===== src/rtl/fp_align_add.sv =====
// fp_align_add: alignment-and-add stage of the binary32 adder.
//
// Accepts an operand pair over a valid/ready handshake, classifies both
// operands, puts the larger magnitude first, right-shifts the smaller
// mantissa a few bits per cycle (collecting a sticky bit), then adds or
// subtracts. The registered result is held until the normalize/round stage
// takes it.
//
// Ports
//   clk, rst_n            clock, asynchronous active-low reset
//   in_valid / in_ready   operand handshake (in_ready only in IDLE)
//   A, B                  binary32 operands
//   out_valid / out_ready result handshake (out_valid only in DONE)
//   alignedResult         32-bit sum/difference, hidden 1 at bit 31,
//                         bits [7:0] are extension bits
//   carryOut, sticky      carry of the add, OR of bits shifted past bit 0
//   exponentOut           biased exponent of the larger operand
//   alignedSign           sign of the result
//   ANaN..Bzero           operand classification flags
//   signA, signB          sign bits of the captured operands
//   outA, outB            captured operands, unmodified
//
// state | meaning
// ------+---------------------------------------------------------------
// IDLE  | waiting for an operand pair; in_ready = 1
// ALIGN | shifting the smaller mantissa right, up to SHIFT_PER_CYCLE/cycle
// ADD   | add/subtract aligned mantissas, load the output registers
// DONE  | result held on the outputs until out_ready

module fp_align_add #(
    parameter int SHIFT_PER_CYCLE = 4
) (
    input  logic        clk,
    input  logic        rst_n,
    input  logic        in_valid,
    output logic        in_ready,
    input  logic [31:0] A,
    input  logic [31:0] B,
    output logic        out_valid,
    input  logic        out_ready,
    output logic [31:0] alignedResult,
    output logic        carryOut,
    output logic        sticky,
    output logic [7:0]  exponentOut,
    output logic        alignedSign,
    output logic        ANaN,
    output logic        BNaN,
    output logic        Ainf,
    output logic        Binf,
    output logic        Azero,
    output logic        Bzero,
    output logic        signA,
    output logic        signB,
    output logic [31:0] outA,
    output logic [31:0] outB
);

    typedef enum logic [1:0] {
        S_IDLE  = 2'd0,
        S_ALIGN = 2'd1,
        S_ADD   = 2'd2,
        S_DONE  = 2'd3
    } state_t;

    localparam logic [5:0] P_SPC = 6'(SHIFT_PER_CYCLE);

    state_t r_state;
    state_t w_state_nxt;

    // working registers
    logic [31:0] r_mx;
    logic [31:0] r_my;
    logic [5:0]  r_rem;
    logic        r_stk;
    logic        r_sign_x;
    logic        r_sign_y;
    logic [7:0]  r_ex;
    logic [31:0] r_a;
    logic [31:0] r_b;
    logic [5:0]  r_flags;

    // output registers
    logic [31:0] r_res;
    logic        r_cout;
    logic        r_sticky;
    logic [7:0]  r_exp_out;
    logic        r_sign_out;
    logic [5:0]  r_flags_out;
    logic [31:0] r_out_a;
    logic [31:0] r_out_b;

    // accept-time classification and ordering
    logic        w_accept;
    logic        w_a_nan, w_b_nan, w_a_inf, w_b_inf, w_a_zero, w_b_zero;
    logic [5:0]  w_flags;
    logic        w_special;
    logic        w_a_lead;
    logic [31:0] w_x;
    logic [31:0] w_y;
    logic [7:0]  w_rem_full;
    logic        w_far;
    logic [31:0] w_mx_init;
    logic [31:0] w_my_init;

    // align step
    logic [5:0]  w_step;
    logic [31:0] w_my_shift;
    logic [31:0] w_lost_mask;
    logic        w_lost;
    logic [5:0]  w_rem_nxt;

    // add step
    logic        w_same_sign;
    logic [32:0] w_sum;
    logic [32:0] w_diff;
    logic [31:0] w_add_res;
    logic        w_add_cout;
    logic        w_add_sticky;
    logic        w_add_sign;

    assign w_accept = in_valid && (r_state == S_IDLE);

    assign w_a_nan  = (A[30:23] == 8'hFF) && (A[22:0] != 23'd0);
    assign w_b_nan  = (B[30:23] == 8'hFF) && (B[22:0] != 23'd0);
    assign w_a_inf  = (A[30:23] == 8'hFF) && (A[22:0] == 23'd0);
    assign w_b_inf  = (B[30:23] == 8'hFF) && (B[22:0] == 23'd0);
    // denormals flush to zero, so only the exponent matters
    assign w_a_zero = (A[30:23] == 8'h00);
    assign w_b_zero = (B[30:23] == 8'h00);
    assign w_flags   = {w_a_nan, w_b_nan, w_a_inf, w_b_inf, w_a_zero, w_b_zero};
    assign w_special = |w_flags;

    // comparing {exp, frac} as one unsigned field orders magnitudes; ties keep A first
    assign w_a_lead   = (A[30:0] >= B[30:0]);
    assign w_x        = w_a_lead ? A : B;
    assign w_y        = w_a_lead ? B : A;
    assign w_rem_full = w_x[30:23] - w_y[30:23];
    assign w_far      = (w_rem_full >= 8'd32);
    assign w_mx_init  = {1'b1, w_x[22:0], 8'h00};
    assign w_my_init  = {1'b1, w_y[22:0], 8'h00};

    assign w_step      = (r_rem < P_SPC) ? r_rem : P_SPC;
    assign w_my_shift  = r_my >> w_step;
    assign w_lost_mask = ~(32'hFFFF_FFFF << w_step);
    assign w_lost      = |(r_my & w_lost_mask);
    assign w_rem_nxt   = r_rem - w_step;

    // X >= Y in magnitude, so the difference never goes negative; the sticky
    // bit takes part as a 33rd bit so the borrow from it is not lost
    assign w_same_sign = (r_sign_x == r_sign_y);
    assign w_sum       = {1'b0, r_mx} + {1'b0, r_my};
    assign w_diff      = {r_mx, 1'b0} - {r_my, r_stk};

    always_comb begin
        w_add_res    = w_sum[31:0];
        w_add_cout   = w_sum[32];
        w_add_sticky = r_stk;
        w_add_sign   = r_sign_x;
        if (!w_same_sign) begin
            w_add_res    = w_diff[32:1];
            w_add_cout   = 1'b0;
            w_add_sticky = w_diff[0];
            w_add_sign   = (w_diff == 33'd0) ? 1'b0 : r_sign_x;
        end
    end

    always_ff @(posedge clk or negedge rst_n) begin
        if (!rst_n) begin
            r_state <= S_IDLE;
        end else begin
            r_state <= w_state_nxt;
        end
    end

    always_comb begin
        w_state_nxt = r_state;
        case (r_state)
            S_IDLE: begin
                if (w_accept) begin
                    if (w_special) begin
                        w_state_nxt = S_DONE;
                    end else if (w_far || (w_rem_full == 8'd0)) begin
                        w_state_nxt = S_ADD;
                    end else begin
                        w_state_nxt = S_ALIGN;
                    end
                end
            end
            S_ALIGN: begin
                if (w_rem_nxt == 6'd0) begin
                    w_state_nxt = S_ADD;
                end
            end
            S_ADD: begin
                w_state_nxt = S_DONE;
            end
            S_DONE: begin
                if (out_ready) begin
                    w_state_nxt = S_IDLE;
                end
            end
            default: begin
                w_state_nxt = S_IDLE;
            end
        endcase
    end

    always_ff @(posedge clk or negedge rst_n) begin
        if (!rst_n) begin
            r_mx        <= 32'd0;
            r_my        <= 32'd0;
            r_rem       <= 6'd0;
            r_stk       <= 1'b0;
            r_sign_x    <= 1'b0;
            r_sign_y    <= 1'b0;
            r_ex        <= 8'd0;
            r_a         <= 32'd0;
            r_b         <= 32'd0;
            r_flags     <= 6'd0;
            r_res       <= 32'd0;
            r_cout      <= 1'b0;
            r_sticky    <= 1'b0;
            r_exp_out   <= 8'd0;
            r_sign_out  <= 1'b0;
            r_flags_out <= 6'd0;
            r_out_a     <= 32'd0;
            r_out_b     <= 32'd0;
        end else begin
            case (r_state)
                S_IDLE: begin
                    if (w_accept) begin
                        r_a     <= A;
                        r_b     <= B;
                        r_flags <= w_flags;
                        if (w_special) begin
                            r_res       <= 32'd0;
                            r_cout      <= 1'b0;
                            r_sticky    <= 1'b0;
                            r_exp_out   <= 8'd0;
                            r_sign_out  <= 1'b0;
                            r_flags_out <= w_flags;
                            r_out_a     <= A;
                            r_out_b     <= B;
                        end else begin
                            r_mx     <= w_mx_init;
                            r_my     <= w_far ? 32'd0 : w_my_init;
                            r_stk    <= w_far;
                            r_rem    <= w_far ? 6'd0 : w_rem_full[5:0];
                            r_sign_x <= w_x[31];
                            r_sign_y <= w_y[31];
                            r_ex     <= w_x[30:23];
                        end
                    end
                end
                S_ALIGN: begin
                    r_my  <= w_my_shift;
                    r_stk <= r_stk | w_lost;
                    r_rem <= w_rem_nxt;
                end
                S_ADD: begin
                    r_res       <= w_add_res;
                    r_cout      <= w_add_cout;
                    r_sticky    <= w_add_sticky;
                    r_exp_out   <= r_ex;
                    r_sign_out  <= w_add_sign;
                    r_flags_out <= r_flags;
                    r_out_a     <= r_a;
                    r_out_b     <= r_b;
                end
                default: begin
                end
            endcase
        end
    end

    assign in_ready      = (r_state == S_IDLE);
    assign out_valid     = (r_state == S_DONE);
    assign alignedResult = r_res;
    assign carryOut      = r_cout;
    assign sticky        = r_sticky;
    assign exponentOut   = r_exp_out;
    assign alignedSign   = r_sign_out;
    assign {ANaN, BNaN, Ainf, Binf, Azero, Bzero} = r_flags_out;
    assign signA         = r_out_a[31];
    assign signB         = r_out_b[31];
    assign outA          = r_out_a;
    assign outB          = r_out_b;

endmodule


===== config.mk =====
export PLATFORM = ihp-sg13g2
export DESIGN_NAME = fp_align_add
export DESIGN_NICKNAME = d
export VERILOG_FILES = /design/src/rtl/fp_align_add.sv
export SDC_FILE = /design/constraint.sdc
export NUM_CORES = 1
export LEC_CHECK = 0
export ABC_AREA = 1
export BUFFER_PORTS_ARGS = -buffer_cell sg13g2_buf_4
export CORE_MARGIN = 20
export CORE_UTILIZATION = 30
export DETAILED_ROUTE_END_ITERATION = 10
export GPL_TIMING_DRIVEN = 1
export HOLD_SLACK_MARGIN = 0.05
export PLACE_DENSITY_LB_ADDON = 0.05
export RECOVER_POWER = 50
export SYNTH_ARGS = -nofsm -noshare
export SYNTH_HDL_FRONTEND = slang
export SYNTH_SLANG_ARGS = --single-unit
export TNS_END_PERCENT = 1

===== constraint.sdc =====
create_clock -name clk -period 8.2 [get_ports clk]
set_input_delay 1.64 -clock clk [delete_from_list [all_inputs] [get_ports clk]]
set_output_delay 1.64 -clock clk [all_outputs]
set_load 0.01 [all_outputs]

==> results of run 1 <==
[per-stage QoR]
stage / util [%] / hold slack [ns]
floorplan: - / 0.269
global placement: 33.0 / 0.279
detailed placement: 33.0 / 0.282
CTS: 35.4 / 0.290
global route: 34.8 / 0.300
finish: 34.8 / 0.285
[layout by cell type (no fill, tap or decap), types with 11 or more instances in the layout]
master / count
dfrbpq_1: 258
a21oi_1: 196
buf_4: 63
inv_1: 193
nor3_1: 33
o21ai_1: 332
nand2_2: 73
buf_16: 50
inv_2: 11
dlygate4sd2_1: 46
buf_1: 272
nor2_1: 291
a22oi_1: 21
nand2b_1: 23
xor2_1: 11
xnor2_1: 20
nand3_1: 80
mux2_1: 14
nor2_2: 13
nand4_1: 45
nand2_1: 347
[routing by layer]
| metal | vias up | track usage [%] | part of all wire, % |
|---|---|---|---|
| Metal2 | 6957 | 17.5 | 47 |
| Metal1 | 7834 | - | - |
| Metal4 | 4 | 0 | 1.1 |
| Metal5 | - | 0 | 0.040 |
| Metal3 | 154 | 15.3 | 52 |
[layout make-up]
class                   instances  area share [%]
clock buffers                  50            6.83
inverters                     213            3.79
multi-input cells            1538            40.6
flip-flops and latches        258            38.1
repair buffers                381            10.7
[power by group]
group / switching (uW) / total (uW) / internal (uW)
clock: 433 / 1320 / 886
sequential: 253 / 2800 / 2550
combinational: 1640 / 2540 / 907
total: 2320 / 6670 / 4340
[cell families after synthesis]
group	Yosys count	share of synthesized area, %
AND/OR/NAND/NOR	932	26.0
multiplexers	14	0.872
XOR/XNOR	31	1.54
buffers and inverters	399	10.4
AO/OA/AOI/OAI	561	17.8
flip-flops	258	43.4
[sequential cells by signal (all words and copies together) (netlist names), 2 cells and up]
| signal | flops |
|---|---|
| r_mx | 24 |
| r_ex | 8 |
| exponentOut | 8 |
| outB | 32 |
| r_my | 32 |
| r_state | 2 |
| outA | 32 |
| r_b | 32 |
| r_flags | 6 |
| r_rem | 6 |
| r_a | 32 |
| r_flags_out | 6 |
| alignedResult | 32 |
[path summary, 6_finish.rpt]
kind                                  end  slack (ns)
max                              r_my[15]        3.86
min                        exponentOut[3]        0.28
max reg2reg                       outA[5]        4.89
min reg2reg                exponentOut[3]        0.28
max in group asynchronous          r_a[7]        4.91
min in group asynchronous         r_b[27]        1.70
[worst max-delay path: stages]
cell and delay, ns:
buf_4 0.06, inv_1 0.15, a22oi_1 0.12, o21ai_1 0.10, nand2_1 0.06, nand2_1 0.04, nand2_1 0.05, nand2_1 0.04
nand3_1 0.07, nand4_1 0.05, nand2_1 0.10, nand2_1 0.05, a21o_1 0.13, nand2_2 0.08, buf_1 0.17, o21ai_1 0.17
nand3_1 0.18, nand3_1 0.09, nand2_2 0.08, nand2_1 0.06, nand3_1 0.10, nand2_2 0.10, buf_1 0.17, buf_1 0.18
buf_1 0.20, nand4_1 0.16, a21oi_1 0.08
==> flow_summary_export.csv, run 1 <==
group,metric,value,unit
outcome,status,"finished, final reports clean",
min_path,min-delay-start,"exponentOut[3]",
floorplanning,io_pins,185,
clock_tree,cts_tree,"done",
min_path,hold_class,"reg2reg",
floorplanning,die_h,352,um
synth,syn_area_per_cell,13.3,um2
clock_tree,cts_buffer_depth,3,
synth,synth_fp_nets,2263,
synth,ys_top_cells_by_count,"347 x nand2_1, 332 x o21ai_1, 291 x nor2_1, 258 x dfrbpq_1, 196 x a21oi_1",
clock_tree,postCtsHoldBufs,0,
power_and_ir_drop,irDropWorstVdd,0.00400,V
global_routing,grt_pass1_vias,15943,
cells_and_area,fillerInstances,6398,
cells_and_area,seqCellArea,12600,um2
synth,synthFlopType,"dfrbpq_1",
clock_tree,cts_resized,0,
timing,tns,0,ns
clock_tree,clock_latency,0.28,ns
cells_and_area,insertedDiodeCount,0,
timing,fanout_violations,0,
placement,port_buffers,184,
power_and_ir_drop,cellPowerDensity,201,nW/um2
timing,timing.final.ws_setup,3.86,ns
global_routing,grt_max_degree,9,
worst_setup_path,setup.worst_path.end_class,"flop",
global_routing,grt_use_total,8.18,%
synth,synth.most_common_cell,"nand2_1",
timing,finalSetupViolCount,0,
synth,synth-seq-cells,258,
clock_tree,numCtsBuffers,42,
worst_setup_path,worstPathRequired,8.36,ns
synth,synth_top_area_share,43.4,%
timing,worst_pin_slew,0.446,ns
floorplanning,die_w,352,um
global_routing,grt_pass1_wl,116000,um
cells_and_area,final_area,33200,um2
timing,max_slew_margin,82.2,%
timing,clock.fmax,230,MHz
route,wl_metal4,838,um
synth,yosysWarnings,1,
floorplanning,well_tap_count,0,
timing,finalCritPeriodShare,52.9,%
timing,fin_worst_skew,0.00859,ns
clock_tree,clk_pin_slew,0.02,ns
clock_tree,root_buffer,"buf_16",
synth,synthesis.area,29100,um2
cells_and_area,areaGrowthSynthToFinish,13.9,%
placement,place_inst,2390,
timing,slew_viol_final,0,
route,drt_iter0_markers,653,
floorplanning,start_util,30.6,%
worst_setup_path,critPathLaunch,"A[1]",
worst_setup_path,r2r-start,"r_state[0]",
cells_and_area,instances_no_fill,2440,
route,vias,14949,
route,avgRoutedWirePerCell,31.9,um
route,post-route-drc-count,0,
synth,synth.distinct_cells,33,
route,first_pass_iters,4,
worst_setup_path,critical_path_arrival,4.50,ns
route,wl_metal2,36600,um
worst_setup_path,crit_fanout,8,
clock_tree,cts_sinks,258,
cells_and_area,multiInputGateArea,13500,um2
placement,gp_congestion,0.542,
synth,synth.area.top_cells,"dfrbpq_1 43%, o21ai_1 10%, nand2_1 8.6%",
timing,rsz0062_at_grt,"false",
run,drv_cap,0,
floorplanning,die-area,124000,um2
cells_and_area,final_nets,2502,
synth,syn-instance-count,2195,
synth,yosys.area.top_type,"dfrbpq_1",
placement,place_area,31500,um2
global_routing,overflow,0,
route,vias_per_cell,6.13,
worst_setup_path,reg2regPathDepth,19,
route,metal3_wirelength,40400,um
timing,finalHoldViolCount,0,
placement,hpwl,64200,um
power_and_ir_drop,p_leak,4.01,uW
worst_setup_path,crit_type,"in2reg",
floorplanning,rows,81,
global_routing,antenna_found_initial,0,
timing,period_needed,4.34,ns
placement,place_ws,3.58,ns
floorplanning,core,95200,um2
synth,yosysSeqAreaShare,43.4,%
min_path,hold_depth,2,
route,postRouteAntennaNets,0,
clock_tree,postCtsSetupBuffers,0,
cells_and_area,drive_gt1_share,9.18,%
power_and_ir_drop,finalPower,6670,uW
worst_setup_path,startpoint_type,"input pin",
clock_tree,htreeDepth,3,
route,finalWirelength,77900,um
Power figures use the tool's default switching activity.
==> run 2, diff against run 1 <==
--- a/config.mk
+++ b/config.mk
@@ -5,7 +5,7 @@
 export SDC_FILE = /design/constraint.sdc
 export NUM_CORES = 1
 export LEC_CHECK = 0
-export ABC_AREA = 1
+export ABC_AREA = 0
 export BUFFER_PORTS_ARGS = -buffer_cell sg13g2_buf_4
 export CORE_MARGIN = 20
 export CORE_UTILIZATION = 30
==> constraint.sdc (replaced) <==
create_clock -name clk -period 4.4 [get_ports clk]
set_input_delay 0.88 -clock clk [delete_from_list [all_inputs] [get_ports clk]]
set_output_delay 0.88 -clock clk [all_outputs]
set_load 0.01 [all_outputs]
==> run 2 against run 1 <==
Net effect: first-iteration DRC count up 2.1%; flip-flop and latch count unchanged; cell area up 4.0%; cell count down 7.6%; critical path type unchanged; register-to-register slack worse by 2.9 ns; largest power group unchanged; clock power up 86%; highest routed layer is now Metal4; worst hold slack worse by 0.0095 ns.
==> flow_summary_export.csv, run 2 <==
group,metric,value,unit
floorplanning,rows,84,
synth,synth_fp_nets,2131,
clock_tree,numCtsBuffers,42,
worst_setup_path,setup.worst_path.end_class,"flop",
timing,rsz0062_at_grt,"false",
route,drt_iter0_markers,667,
placement,gp_congestion,0.527,
global_routing,grt_pass1_vias,15575,
floorplanning,die_w,361,um
power_and_ir_drop,cellPowerDensity,368,nW/um2
timing,fanout_violations,0,
global_routing,groute.layer.metal3.usage,14.8,%
timing,max_slew_margin,81.2,%
cells_and_area,fillerInstances,6720,
route,vias,14684,
clock_tree,clk_pin_slew,0.02,ns
placement,port_buffers,184,
power_and_ir_drop,p_leak,4.37,uW
cells_and_area,final_cell_mix,"301 x buf_1, 280 x o21ai_1, 258 x dfrbpq_1",
run,drv_cap,0,
route,avgRoutedWirePerCell,35.7,um
global_routing,grt_max_degree,9,
worst_setup_path,crit_type,"in2reg",
synth,synth-seq-cells,258,
cells_and_area,seqCellArea,12600,um2
route,first_pass_iters,5,
floorplanning,die_h,361,um
placement,place_ws,0.845,ns
route,post-route-drc-count,0,
clock_tree,cts_tree,"done",
clock_tree,cts_sinks,258,
cells_and_area,multiInputGateArea,15200,um2
synth,yosysSeqAreaShare,40.9,%
synth,yosysWarnings,1,
timing,finalSetupViolCount,0,
clock_tree,cts_resized,0,
synth,synth_top_area_share,40.9,%
clock_tree,postCtsSetupBuffers,0,
outcome,status,"finished, final reports clean",
synth,synthFlopType,"dfrbpq_1",
synth,synth.most_common_cell,"o21ai_1",
synth,syn_area_per_cell,15.0,um2
timing,fin_worst_skew,0.0115,ns
global_routing,overflow,0,
synth,yosys.area.top_type,"dfrbpq_1",
min_path,hold_depth,2,
route,metal3_wirelength,41600,um
global_routing,top_usage_layer,"Metal2",
route,wl_metal2,37700,um
global_routing,grt_pass1_wl,119000,um
worst_setup_path,reg2regPathDepth,13,
timing,tns,0,ns
timing,timing.final.ws_setup,1.12,ns
clock_tree,clock_latency,0.28,ns
floorplanning,start_util,30.3,%
power_and_ir_drop,irDropWorstVdd,0.00414,V
clock_tree,root_buffer,"buf_16",
timing,finalHoldViolCount,0,
timing,finalCritPeriodShare,74.6,%
floorplanning,die-area,130000,um2
timing,worst_pin_slew,0.470,ns
route,finalWirelength,80500,um
clock_tree,cts_buffer_depth,3,
synth,synth.distinct_cells,39,
cells_and_area,areaGrowthSynthToFinish,11.7,%
route,wl_metal4,1180,um
cells_and_area,insertedDiodeCount,0,
cells_and_area,drive_gt1_share,6.30,%
cells_and_area,final_common_cell,"buf_1",
route,vias_per_cell,6.51,
global_routing,grt_use_total,7.95,%
floorplanning,core,102000,um2
synth,synth.area.top_cells,"dfrbpq_1 41%, o21ai_1 8.2%, mux2_1 7.2%",
global_routing,grtUsagemetal2,17.1,%
floorplanning,io_pins,185,
worst_setup_path,crit_fanout,8,
timing,slew_viol_final,0,
global_routing,use_metal4,0.116,%
synth,synthesis.area,30900,um2
synth,ys_top_cells_by_count,"280 x o21ai_1, 258 x dfrbpq_1, 234 x nand2_1, 182 x buf_1, 153 x a21oi_1",
timing,clock.fmax,305,MHz
floorplanning,well_tap_count,0,
clock_tree,postCtsHoldBufs,0,
worst_setup_path,critical_path_arrival,3.43,ns
worst_setup_path,startpoint_type,"input pin",
route,postRouteAntennaNets,0,
cells_and_area,final_nets,2315,
global_routing,antenna_found_initial,0,
synth,syn-instance-count,2063,
clock_tree,htreeDepth,3,
placement,hpwl,65900,um
worst_setup_path,worstPathRequired,4.54,ns
min_path,hold_class,"reg2reg",
timing,period_needed,3.28,ns
[run 2: routing by layer]
| layer | share of wire [%] | up-vias |
|---|---|---|
| Metal1 | - | 7642 |
| Metal5 | 0 | - |
| Metal4 | 1.5 | 0 |
| Metal2 | 47 | 6875 |
| Metal3 | 52 | 167 |
[run 2: logic make-up (layout without fill, tap and decap cells)]
logic type,Yosys count,after routing,share of synthesized area [%]
AND/OR/NAND/NOR,625,625,17.3
AO/OA/AOI/OAI,574,574,18.2
buffers and inverters,384,575,9.76
flip-flops,258,258,40.9
multiplexers,148,148,10.4
XOR/XNOR,74,74,3.48
[run 2: area by class of cell]
| cell class | instances | area share (%) |
|---|---|---|
| Sequential cell | 258 | 36.6 |
| Timing Repair Buffer | 408 | 10.8 |
| Clock inverter | 1 | 0.0158 |
| Multi-Input combinational cell | 1421 | 44.2 |
| Clock buffer | 50 | 6.57 |
| Inverter | 116 | 1.84 |
[run 2: worst paths after layout]
check                               from                end  slack [ns]
worst max-delay path               A[23]           r_my[23]        1.12
worst min-delay path            outA[28]           outA[28]        0.28
worst max register to register   r_mx[9]  alignedResult[31]        1.95
worst min register to register  outA[28]           outA[28]        0.28
max in group asynchronous          rst_n   alignedResult[4]        2.24
min in group asynchronous          rst_n           outB[17]        1.01
[run 2: report_power, final]
group	switching (uW)	total, uW	internal [uW]
Sequential	519	5160	4650
Combinational	2990	5090	2100
Clock	792	2450	1650
Total	4300	12700	8400
[run 2: critical path, cell delays in order]
cell and delay, ns:
dlygate4sd2_1 0.20, nor2b_2 0.09, o21ai_1 0.13, a21oi_2 0.11, o21ai_1 0.13, a21o_2 0.14, o21ai_1 0.07, a21o_1 0.17
a21oi_2 0.16, buf_1 0.22, mux2_1 0.20, a221oi_1 0.27, o21ai_1 0.33, buf_1 0.21, o21ai_1 0.11
[run 2: metrics by stage]
stage	area (um2)	total power, uW	cells	hold WS, ns	util [%]
final	34500	12700	2254	0.275	33.9
after global routing	34500	13600	2254	0.290	33.9
after CTS	35100	13100	2254	0.283	34.5
after detailed placement	32800	10600	2203	0.276	32.2
after global placement	32800	10600	2203	0.274	32.2
after floorplan	30900	8790	2063	0.262	-
==> run 3, diff against run 2 <==
==> constraint.sdc (replaced) <==
create_clock -name clk -period 3.4 [get_ports clk]
set_input_delay 0.68 -clock clk [delete_from_list [all_inputs] [get_ports clk]]
set_output_delay 0.68 -clock clk [all_outputs]
set_load 0.01 [all_outputs]
==> run 3 against run 2 <==
Net effect: flip-flop and latch count unchanged; first-iteration DRC count down 0.45%; worst setup slack worse by 0.69 ns; sequential share of layout area shrank 0.090 points; largest cell class unchanged; largest power group unchanged.
==> flow_summary_export.csv, run 3 (synthesis gave the netlist of run 2 again) <==
group,metric,value,unit
outcome,status,"finished, final reports clean",
worst_setup_path,critical_path.slowest_cell,"buf_1",
cells_and_area,drive_gt1_share,6.46,%
cells_and_area,instances_no_fill,2260,
timing,rsz0062_at_grt,"false",
route,vias_per_cell,6.56,
clock_tree,root_buffer,"buf_16",
worst_setup_path,r2r_slack,0.94,ns
timing,tns,0,ns
clock_tree,cts_tree,"done",
timing,worst_pin_slew,0.532,ns
worst_setup_path,reg2regPathDepth,13,
worst_setup_path,crit_type,"in2reg",
worst_setup_path,crit_fanout,8,
timing,finalSetupViolCount,0,
timing,clock.fmax,337,MHz
worst_setup_path,worstPathRequired,3.56,ns
clock_tree,numCtsBuffers,42,
cells_and_area,final_nets,2322,
timing,slew_viol_final,0,
floorplanning,start_util,30.3,%
cells_and_area,areaGrowthSynthToFinish,12.0,%
global_routing,grt_max_degree,9,
global_routing,grtUsagemetal2,17.4,%
route,first_pass_iters,5,
clock_tree,cts_resized,0,
placement,place_inst,2210,
timing,fanout_violations,0,
global_routing,groute.layer.metal3.usage,15.0,%
worst_setup_path,r2r-start,"r_mx[14]",
worst_setup_path,worstReg2RegEnd,"alignedSign",
floorplanning,die_h,361,um
clock_tree,cts_sinks,258,
worst_setup_path,crit_top_cell,"buf_1",
cells_and_area,postLayoutCoreUtil,34.0,%
min_path,hold_class,"reg2reg",
floorplanning,io_pins,185,
global_routing,grt_use_total,8.06,%
global_routing,overflow,0,
timing,fin_worst_skew,0.0105,ns
cells_and_area,final_cell_mix,"301 x buf_1, 280 x o21ai_1, 258 x dfrbpq_1",
floorplanning,rows,84,
global_routing,top_usage_layer,"Metal2",
floorplanning,core,102000,um2
clock_tree,clock_latency,0.28,ns
route,avgRoutedWirePerCell,36.3,um
timing,finalCritPeriodShare,87.3,%
power_and_ir_drop,cellPowerDensity,478,nW/um2
clock_tree,postCtsHoldBufs,0,
global_routing,antenna_found_initial,0,
floorplanning,well_tap_count,0,
power_and_ir_drop,p_leak,4.37,uW
global_routing,grt_pass1_wl,120000,um
min_path,min_to,"outB[25]",
route,post-route-drc-count,0,
timing,finalHoldViolCount,0,
power_and_ir_drop,finalPower,16500,uW
timing,max_slew_margin,78.8,%
global_routing,grt_pass1_vias,15658,
timing,period_needed,2.97,ns
route,drt_iter0_markers,664,
power_and_ir_drop,irDropWorstVdd,0.00851,V
global_routing,use_metal4,0.0679,%
min_path,hold_depth,2,
floorplanning,die_w,361,um
clock_tree,cts_buffer_depth,3,
clock_tree,postCtsSetupBuffers,0,
min_path,min-delay-start,"outB[25]",
placement,gp_congestion,0.531,
placement,hpwl,66300,um
worst_setup_path,setup.worst_path.end_class,"flop",
cells_and_area,final_common_cell,"buf_1",
route,vias,14824,
cells_and_area,insertedDiodeCount,0,
floorplanning,die-area,130000,um2
route,finalWirelength,81900,um
placement,port_buffers,184,
worst_setup_path,critical_path_arrival,3.13,ns
route,postRouteAntennaNets,0,
worst_setup_path,path_cells,"dlygate4sd2_1, nor2b_2, o21ai_1, a21oi_2, o21ai_1, a21o_2, o21ai_1, a21o_1, a21oi_2, buf_1, buf_1, buf_1, buf_1, mux2_1, mux2_1",
clock_tree,htreeDepth,3,
clock_tree,clk_pin_slew,0.03,ns
worst_setup_path,critPathMaxStageDelay,0.25,ns
worst_setup_path,startpoint_type,"input pin",
run,drv_cap,0,
## run 3: final cells by class
class / count / area, um2
fill: 6735 / 67200
sequential: 258 / 12600
inverter: 116 / 635
multi-input combinational: 1421 / 15200
timing repair buffer: 415 / 3820
clock buffer: 50 / 2270
## run 3: routing by layer
metal / wire, um / up-vias
Metal1: - / 7657
Metal2: 38600 / 6986
Metal3: 42000 / 179
Metal4: 1360 / 2
Metal5: 9 / -
## run 3: metrics by stage
| stage | setup slack, ns | hold WS (ns) | cell area, um2 |
|---|---|---|---|
| floorplan | 0.879 | 0.262 | 30900 |
| global placement | 0.203 | 0.273 | 32900 |
| detailed placement | 0.159 | 0.277 | 32900 |
| CTS | 0.486 | 0.285 | 35100 |
| global route | 0.257 | 0.298 | 34600 |
| finish | 0.433 | 0.279 | 34600 |
## run 3: how the worst max path moves through the flow
| stage | start | cells past startpoint | slack [ns] | end |
|---|---|---|---|---|
| 2_1_floorplan | A[23] | 18 | 0.88 | r_rem[4] |
| 3_3_place_gp | B[0] | 16 | 0.20 | r_my[22] |
| 3_5_place_dp | B[19] | 13 | 0.16 | r_my[23] |
| 4_1_cts | B[19] | 13 | 0.49 | r_my[23] |
| 5_1_grt | A[23] | 14 | 0.26 | r_my[23] |
| 6_report | A[23] | 15 | 0.43 | r_mx[26] |
## run 3: critical path: cells and delay by family
kind	cells	cell delay [ns]
buf+inv	5	1.08
simple gates	1	0.09
mux	2	0.32
compound gates	7	0.97
## run 3: power by group
part | switching [uW] | internal (uW)
sequential | 673 | 6010
combinational | 3930 | 2740
clock | 1050 | 2140
total | 5650 | 10900
